**src/rtl/clock_set_controller.sv**
```systemverilog
// -----------------------------------------------------------------------------
// clock_set_controller
//
// Mode/edit sequencer for the digital clock datapath. Owns the RUN/SET state
// machine, gates the 1 Hz tick into the hh:mm:ss counter, loads edited
// hours/minutes into that counter, stores the alarm time and rings the alarm
// on an hh:mm:00 match.
//
// Optional feature macro: ALARM_SNOOZE_EN
//   Defined   : btn_inc while ringing in RUN snoozes the alarm for SNOOZE_MIN
//               minutes of tick_1hz_in pulses, after which it rings again.
//   Undefined : btn_inc in RUN is ignored and no snooze counter exists.
//
// Parameters
//   ALARM_SECONDS  ticks alarm_on stays high before auto-clear (1..255)
//   SNOOZE_MIN     snooze delay in minutes, snooze build only (1..59)
//
// Ports
//   clk            system clock, all logic on posedge
//   reset_n        asynchronous active-low reset
//   tick_1hz_in    one-clk pulse per second
//   btn_mode       debounced level, rising edge advances the FSM
//   btn_inc        debounced level, rising edge increments the field under edit
//   btn_alarm_off  debounced level, rising edge dismisses the alarm
//   cur_hours      live counter hours   (0..23)
//   cur_minutes    live counter minutes (0..59)
//   cur_seconds    live counter seconds (0..59)
//   tick_out       gated tick to the counter
//   load           one-clk pulse: counter takes load_hours/load_minutes, sec:=0
//   load_hours     edited hours
//   load_minutes   edited minutes
//   alarm_hours    stored alarm hours
//   alarm_minutes  stored alarm minutes
//   alarm_on       alarm ringing
//   mode_state     FSM state encoding for the display mux
//   edit_blink     blink phase for the field under edit
// -----------------------------------------------------------------------------
module clock_set_controller #(
   parameter int ALARM_SECONDS = 60,
   parameter int SNOOZE_MIN    = 5
) (
   input  logic       clk,
   input  logic       reset_n,
   input  logic       tick_1hz_in,
   input  logic       btn_mode,
   input  logic       btn_inc,
   input  logic       btn_alarm_off,
   input  logic [4:0] cur_hours,
   input  logic [5:0] cur_minutes,
   input  logic [5:0] cur_seconds,
   output logic       tick_out,
   output logic       load,
   output logic [4:0] load_hours,
   output logic [5:0] load_minutes,
   output logic [4:0] alarm_hours,
   output logic [5:0] alarm_minutes,
   output logic       alarm_on,
   output logic [2:0] mode_state,
   output logic       edit_blink
);

   typedef enum logic [2:0] {
      RUN      = 3'd0,
      SET_HR   = 3'd1,
      SET_MIN  = 3'd2,
      SET_AHR  = 3'd3,
      SET_AMIN = 3'd4
   } state_e;

   // Elaboration-time guard on the parameter ranges.
   if (ALARM_SECONDS < 1 || ALARM_SECONDS > 255) begin : g_bad_alarm_seconds
      $error("ALARM_SECONDS must be in 1..255");
   end
   if (SNOOZE_MIN < 1 || SNOOZE_MIN > 59) begin : g_bad_snooze_min
      $error("SNOOZE_MIN must be in 1..59");
   end

   localparam logic [7:0] ALARM_LAST = 8'(ALARM_SECONDS - 1);

   state_e     state_q, state_d;
   logic       btn_mode_q, btn_inc_q, btn_off_q;
   logic [4:0] load_hours_q, load_hours_d;
   logic [5:0] load_minutes_q, load_minutes_d;
   logic [4:0] alarm_hours_q, alarm_hours_d;
   logic [5:0] alarm_minutes_q, alarm_minutes_d;
   logic       load_q, load_d;
   logic       armed_q, armed_d;
   logic       blink_q, blink_d;
   logic       match_q;
   logic       alarm_on_q, alarm_on_d;
   logic [7:0] alarm_cnt_q, alarm_cnt_d;

`ifdef ALARM_SNOOZE_EN
   localparam logic [11:0] SNOOZE_TICKS = 12'(SNOOZE_MIN * 60);
   logic [11:0] snooze_cnt_q, snooze_cnt_d;
`endif

   logic mode_press, inc_press, off_press, match;

   function automatic logic [4:0] next_hours(input logic [4:0] h);
      return (h == 5'd23) ? 5'd0 : h + 5'd1;
   endfunction

   function automatic logic [5:0] next_minutes(input logic [5:0] m);
      return (m == 6'd59) ? 6'd0 : m + 6'd1;
   endfunction

   // Rising-edge detection; a simultaneous mode press swallows the inc press.
   assign mode_press = btn_mode & ~btn_mode_q;
   assign inc_press  = btn_inc & ~btn_inc_q & ~mode_press;
   assign off_press  = btn_alarm_off & ~btn_off_q;

   assign match = armed_q && (state_q == RUN) &&
                  (cur_hours == alarm_hours_q) && (cur_minutes == alarm_minutes_q) &&
                  (cur_seconds == 6'd0);

   // NOTE: every signal written here gets a default first, so no path can
   // leave one unassigned and infer a latch.
   always_comb begin
      state_d         = state_q;
      load_hours_d    = load_hours_q;
      load_minutes_d  = load_minutes_q;
      alarm_hours_d   = alarm_hours_q;
      alarm_minutes_d = alarm_minutes_q;
      load_d          = 1'b0;
      armed_d         = armed_q;
      blink_d         = blink_q;
      alarm_on_d      = alarm_on_q;
      alarm_cnt_d     = alarm_cnt_q;
`ifdef ALARM_SNOOZE_EN
      snooze_cnt_d    = snooze_cnt_q;
`endif

      // Mode/edit sequencing.
      if (mode_press) begin
         case (state_q)
            RUN: begin
               state_d        = SET_HR;
               load_hours_d   = cur_hours;
               load_minutes_d = cur_minutes;
            end
            SET_HR:  state_d = SET_MIN;
            SET_MIN: begin
               state_d = SET_AHR;
               load_d  = 1'b1;
            end
            SET_AHR: state_d = SET_AMIN;
            SET_AMIN: begin
               state_d = RUN;
               armed_d = 1'b1;
            end
            default: state_d = RUN;
         endcase
      end else if (inc_press) begin
         case (state_q)
            SET_HR:   load_hours_d    = next_hours(load_hours_q);
            SET_MIN:  load_minutes_d  = next_minutes(load_minutes_q);
            SET_AHR:  alarm_hours_d   = next_hours(alarm_hours_q);
            SET_AMIN: alarm_minutes_d = next_minutes(alarm_minutes_q);
            default: ;
         endcase
      end

      // Blink phase restarts at 0 on every state change and idles at 0 in RUN.
      if (mode_press || state_q == RUN) begin
         blink_d = 1'b0;
      end else if (tick_1hz_in) begin
         blink_d = ~blink_q;
      end

      // Ring timeout: the tick that reaches ALARM_SECONDS clears the alarm.
      if (alarm_on_q && tick_1hz_in) begin
         if (alarm_cnt_q == ALARM_LAST) begin
            alarm_on_d = 1'b0;
         end else begin
            alarm_cnt_d = alarm_cnt_q + 8'd1;
         end
      end

      if (alarm_on_q && off_press) begin
         alarm_on_d = 1'b0;
      end

`ifdef ALARM_SNOOZE_EN
      if (snooze_cnt_q != 12'd0 && tick_1hz_in) begin
         snooze_cnt_d = snooze_cnt_q - 12'd1;
         if (snooze_cnt_q == 12'd1) begin
            alarm_on_d  = 1'b1;
            alarm_cnt_d = 8'd0;
         end
      end
      if (state_q == RUN && alarm_on_q && inc_press) begin
         alarm_on_d   = 1'b0;
         snooze_cnt_d = SNOOZE_TICKS;
      end
      if (off_press || mode_press) begin
         snooze_cnt_d = 12'd0;
      end
`endif

      // A fresh match second starts a new ring window and supersedes any snooze.
      if (match && !match_q) begin
         alarm_on_d  = 1'b1;
         alarm_cnt_d = 8'd0;
`ifdef ALARM_SNOOZE_EN
         snooze_cnt_d = 12'd0;
`endif
      end

      // Leaving RUN always silences the alarm.
      if (mode_press) begin
         alarm_on_d = 1'b0;
      end
   end

   // NOTE: sequential state uses non-blocking assignments so every register
   // samples the values from before this edge.
   always_ff @(posedge clk or negedge reset_n) begin
      if (!reset_n) begin
         state_q         <= RUN;
         btn_mode_q      <= 1'b0;
         btn_inc_q       <= 1'b0;
         btn_off_q       <= 1'b0;
         load_hours_q    <= 5'd0;
         load_minutes_q  <= 6'd0;
         alarm_hours_q   <= 5'd0;
         alarm_minutes_q <= 6'd0;
         load_q          <= 1'b0;
         armed_q         <= 1'b0;
         blink_q         <= 1'b0;
         match_q         <= 1'b0;
         alarm_on_q      <= 1'b0;
         alarm_cnt_q     <= 8'd0;
`ifdef ALARM_SNOOZE_EN
         snooze_cnt_q    <= 12'd0;
`endif
      end else begin
         state_q         <= state_d;
         btn_mode_q      <= btn_mode;
         btn_inc_q       <= btn_inc;
         btn_off_q       <= btn_alarm_off;
         load_hours_q    <= load_hours_d;
         load_minutes_q  <= load_minutes_d;
         alarm_hours_q   <= alarm_hours_d;
         alarm_minutes_q <= alarm_minutes_d;
         load_q          <= load_d;
         armed_q         <= armed_d;
         blink_q         <= blink_d;
         match_q         <= match;
         alarm_on_q      <= alarm_on_d;
         alarm_cnt_q     <= alarm_cnt_d;
`ifdef ALARM_SNOOZE_EN
         snooze_cnt_q    <= snooze_cnt_d;
`endif
      end
   end

   // The tick passes straight through so the counter sees it in the same
   // cycle; reset_n is folded in so the output is also 0 while held in reset.
   assign tick_out = tick_1hz_in & reset_n &
                     ((state_q == RUN) || (state_q == SET_AHR) || (state_q == SET_AMIN));

   assign load          = load_q;
   assign load_hours    = load_hours_q;
   assign load_minutes  = load_minutes_q;
   assign alarm_hours   = alarm_hours_q;
   assign alarm_minutes = alarm_minutes_q;
   assign alarm_on      = alarm_on_q;
   assign mode_state    = state_q;
   assign edit_blink    = blink_q;

endmodule

```
**config.mk**
```make
export PLATFORM = ihp-sg13g2
export DESIGN_NAME = clock_set_controller
export DESIGN_NICKNAME = d
export VERILOG_FILES = /design/src/rtl/clock_set_controller.sv
export SDC_FILE = /design/constraint.sdc
export NUM_CORES = 1
export LEC_CHECK = 0
export BUFFER_PORTS_ARGS = -buffer_cell sg13g2_buf_2
export CORE_ASPECT_RATIO = 1.25
export CORE_MARGIN = 20
export CORE_UTILIZATION = 45
export DETAILED_ROUTE_END_ITERATION = 8
export PLACE_DENSITY_LB_ADDON = 0.2
export SLEW_MARGIN = 40
export SYNTH_ARGS = -nofsm -noshare
export SYNTH_HDL_FRONTEND = slang
export SYNTH_SLANG_ARGS = --single-unit
```
**constraint.sdc**
```tcl
create_clock -name clk -period 1.28 [get_ports clk]
set_input_delay 0.128 -clock clk [delete_from_list [all_inputs] [get_ports clk]]
set_output_delay 0.128 -clock clk [all_outputs]
set_load 0.01 [all_outputs]
```
* Word level (Yosys, flattened, before mapping)
Index checks and enable logic that the tools add are counted.
Storage, ports and cells: register bits 41, bits of input ports 23, logic and storage cells 95
Cells by class: $add $sub $neg 5, equality and inequality tests 13, muxes and demuxes 25, bitwise logic cells 11, reduce and logical (&&, ||, !) cells 27
Operators by type and width (count):
- $mux W6 | 6
- $mux W5 | 6
- $mux W8 | 3
- $add A6 B1 Y6 const B | 2
- $eq A6 B6 Y1 const B | 2
- $pmux W3 S4 | 1
- $reduce_and A3 Y1 | 4
- $add A5 B1 Y5 const B | 2
- $eq A5 B5 Y1 const B | 2
- $reduce_bool A2 Y1 | 5
- $mux W1 | 9
- $add A8 B1 Y8 const B | 1
- $eq A8 B6 Y1 const B | 1
- $reduce_bool A4 Y1 | 2
- $logic_and A1 B1 Y1 | 7
- $and A1 B1 Y1 | 6
- $eq A3 B2 Y1 const B | 2
- $eq A6 B6 Y1 | 1
- $logic_not A6 Y1 | 1
- $reduce_and A2 Y1 | 3
- $eq A5 B5 Y1 | 1
- $not A1 Y1 | 5
- $ne A2 B1 Y1 const B | 2
- $eq A3 B1 Y1 const B | 1
- 4 further kinds | 6

* Depth between registers and ports, before layout
depth in word-level cells 8, depth in mapped cells 7, gate-level depth less buffers 5

* Least setup slack after synthesis
OpenSTA, ideal clock, no wires.
kind reg-to-reg, start point register state_q[1] (netlist: mode_state[1]), end point register alarm_hours_q[4] (netlist: alarm_hours[4]), setup time 0.122 ns, arrival time 1.007 ns, data required time 1.158 ns, slack 0.151 ns, cell stages (with the launch flop) 7, path buffers 1, clock period less this slack 1.129 ns, cell sequence dfrbpq_1 buf_8 nand3b_1 nor3_2 and2_1 and3_2 mux2_1
Between the ends: cells in the longest elaborated chain, start to end 2
RTL lines:
- from (decl) | line 80 | state_e state_q, state_d;
- from (signal assigned) | line 238 | state_q <= state_d;
- $eq A3 B2 Y1 | line 155 | case (state_q)
- $reduce_and A3 Y1 (no line)
- to (signal assigned) | line 244 | alarm_hours_q <= alarm_hours_d;
- to (decl) | line 84 | logic [4:0] alarm_hours_q, alarm_hours_d;
Every way passes these cells. A chain may end at the register's enable or synchronous reset.

* Worst setup path in the final report
start point register alarm_hours_q[2] (netlist: alarm_hours[2]), end point register alarm_cnt_q[5]
Between the ends: cells in the longest elaborated chain, start to end 7, elaborated cells on any way between the ends 9, classes of those cells eq/ne (2); mux (1); reduce/logical (6)
RTL lines:
- $eq A5 B5 Y1 * | line 114 | (cur_hours == alarm_hours_q) && (cur_minutes == alarm_minutes_q) &&
- $logic_and A1 B1 Y1 * | line 113 | assign match = armed_q && (state_q == RUN) &&
- $logic_and A1 B1 Y1 * (2 in series) | line 114
- $logic_and A1 B1 Y1 * | line 202 | if (match && !match_q) begin
- $ne A2 B1 Y1 (no line) or $reduce_bool A2 Y1 (tied branches)
- $reduce_and A2 Y1 (no line)
- to (signal assigned) | line 251 | alarm_cnt_q <= alarm_cnt_d;
- to (decl) | line 91 | logic [7:0] alarm_cnt_q, alarm_cnt_d;
Every way passes the cells marked *; elsewhere a longest branch is shown, timed or not.

==> out/qor.txt <==
Setup slack, reg-to-reg: 0.11 ns
Fmax: 858 MHz
Synth area leaders: dfrbpq_1 50%, o21ai_1 7.5%, xor2_1 5.5%
Share of layout cells above drive strength 1: 22.2%
Area delta synth->final: 20.2%
Final hold violations: 0
DRT Wirelength: 7740 um
Clock sink total: 41
Max-fanout violation count: 0
Site Rows: 27
Syn_nets: 258
Critical Path AT: 1.27 ns
CTS tree: done
Yosys warns: 1
Number of port buffers: 51
Leak Pwr: 0.254 uW
Total gr overflow: 0
Final-report setup violation count: 0
Xor/xnor share of the synthesized area: 8.02%
Final RePlAce weighted congestion: 0.539
Final period utilization: 91.0%
Max clock buf depth: 2
Max-slew violations: 0
Worst EP required: 1.39 ns
Top_reg_cell synth: dfrbpq_1
Post-synthesis sequential area ratio: 50.4%
Worst-Margin Slew: 0.291 ns
Top fanout value on the critical path: 7
Io pins: 52
H-tree Lvls: 3
Core Util, Final: 56.2%
Global-route wire length before repair: 12100 um
Synth cell types: 34
DRT Pass-1 Iters: 4
Status: complete, no violations
Post-route ant nets: 0
Root Driver: buf_4
Largest family of logic cells by synthesized area: simple AND/OR/NAND/NOR gates
Fin area: 4790 um2
Initial antenna violation count: 0
Vias in the first global route: 1956
Die X: 124 um
Simple-gate share of the synthesized area: 24.2%
Maximum VDD drop: 31500 uV
Skew final: 0.00535 ns
Worst setup SP type: flip-flop
Number of DRC violations after detailed routing: 0
Synth cell count leaders: 41 x dfrbpq_1, 33 x o21ai_1, 18 x nor2_1, 15 x nand2_1, 15 x xor2_1
GRT Total Usage: 6.02%
Mapped Cells: 235
Mux share of post-synthesis cell area: 1.37%
Max cap viols: 0
Critical path startpoint: alarm_hours[2]$_DFFE_PN0P_
Drt via density: 5.85
Clock latency on the worst-skew pair: 0.23 ns
Cell with the most instances after synthesis: dfrbpq_1
Die ar.: 18000 um2
Compound-Gate Fraction of Synth Area: 13.0%
DR iter-0 viols: 113
Post-synthesis register bit count: 41
Pwr dens: 796 nW/um2
Via count: 1896
Crit Path Category: flip-flop to flip-flop
Slew HR: 88.4%
Final critical-path required period: 1.17 ns
DP Area: 4570 um2
Top-area cell type share of the netlist area: 50.4%
Largest net degree at the start of global routing: 9
CP endpoint kind: flip-flop
Post-CTS setup buffers: 0
Core area: 8520 um2
Nets: 342
RSZ-0062 raised after global routing: false
Min-Delay Path Class: input pin to async pin
Worst-path clk slew: 0.05 ns
N_diodes: 0
Tap cells: 0
Total negative setup slack: 0 ns
Per-cell routed wire length: 23.9 um
Initial core utilization: 46.7%
Num CTS Buffers: 9
Syn Std Cell Area: 3980 um2
FF-to-FF Start: alarm_hours[2]$_DFFE_PN0P_
Die Height: 145 um
Hpwl dp: 6190 um
Area leader, netlist: dfrbpq_1
Syn Area/Cell: 16.9 um2
-- path summary, 6_finish.rpt --
path | cells after the start | endpoint
min in group clk | 3 | load_minutes[3]$_DFFE_PN0P_
setup reg to reg | 6 | alarm_cnt_q[5]$_DFFE_PN0P_
setup / recovery | 6 | alarm_cnt_q[5]$_DFFE_PN0P_
max in group asynchronous | 3 | alarm_cnt_q[7]$_DFFE_PN0P_
hold / removal | 1 | alarm_minutes[5]$_DFFE_PN0P_
hold reg to reg | 1 | armed_q$_DFFE_PN0P_
-- timing repair --
item,CTS,global route
setup endpoints to repair,0,2
gates resized for setup,0,2
hold endpoints to repair,3,0
hold buffers,3,0
-- cells by family after synthesis --
logic type / after synthesis
AOI/OAI and AO/OA: 54
xor gates and xnor gates: 22
buffers and inverters: 14
DFF: 41
muxes: 3
and+or+nand+nor: 101
-- state kept, by name (all words and copies together) (netlist names) --
name,cells
alarm_cnt_q,8
alarm_hours,5
alarm_minutes,6
alarm_on,1
armed_q,1
btn_inc_q,1
btn_mode_q,1
btn_off_q,1
edit_blink,1
load,1
load_hours,5
load_minutes,6
match_q,1
mode_state,3
-- cell usage in the layout (no fill, tap or decap), types with 2 or more instances in the layout --
cell	count
nor3_2	2
nor4_1	3
nor3_1	10
buf_4	10
nand3b_1	4
dfrbpq_1	40
nor4_2	2
nand2_1	15
and4_1	2
o21ai_1	33
buf_1	23
mux2_1	3
and3_1	2
nand3_1	9
nand4_1	6
xor2_1	15
inv_1	13
buf_2	54
nor2_1	18
dlygate4sd3_1	3
or2_1	2
a21oi_1	10
and2_1	8
a22oi_1	7
xnor2_1	7
nand2b_1	9
a21o_1	3
nor2b_1	4
-- through the flow --
step	cells	hold slack (ns)	power, uW	setup slack, ns
6_report	324	0.127	3810	0.115
5_1_grt	324	0.111	4020	0.00558
4_1_cts	324	0.121	3850	0.0807
3_5_place_dp	305	0.229	3270	0.0985
3_3_place_gp	305	0.228	3260	0.0912
2_1_floorplan	235	0.160	2870	0.151
-- critical path, cell delays in order, from the launching register on --
cell and delay, ns:
dfrbpq_1 0.22, xor2_1 0.11, nor4_1 0.21, nand2_2 0.11, nor4_2 0.16, buf_1 0.17
nor2_1 0.06
-- where the power goes --
group | internal, uW | switching [uW]
registers | 2140 | 217
logic | 423 | 471
clock network | 274 | 288
total | 2830 | 976
-- per-layer routing --
layer	wire length [um]	vias up	GRT usage [%]
Metal5	0	-	0
Metal4	82	0	0
Metal3	3270	24	8.93
Metal1	-	1038	-
Metal2	4390	834	16.1
-- final cells by class --
class,instances,area (um2)
Inverter,6,32.7
Sequential cell,41,2010
Clock inverter,7,38.1
Clock buffer,9,131
Multi-Input combinational cell,180,1860
Fill cell,495,3740
Timing Repair Buffer,81,720
No activity file was read; power rests on OpenSTA's default activity.
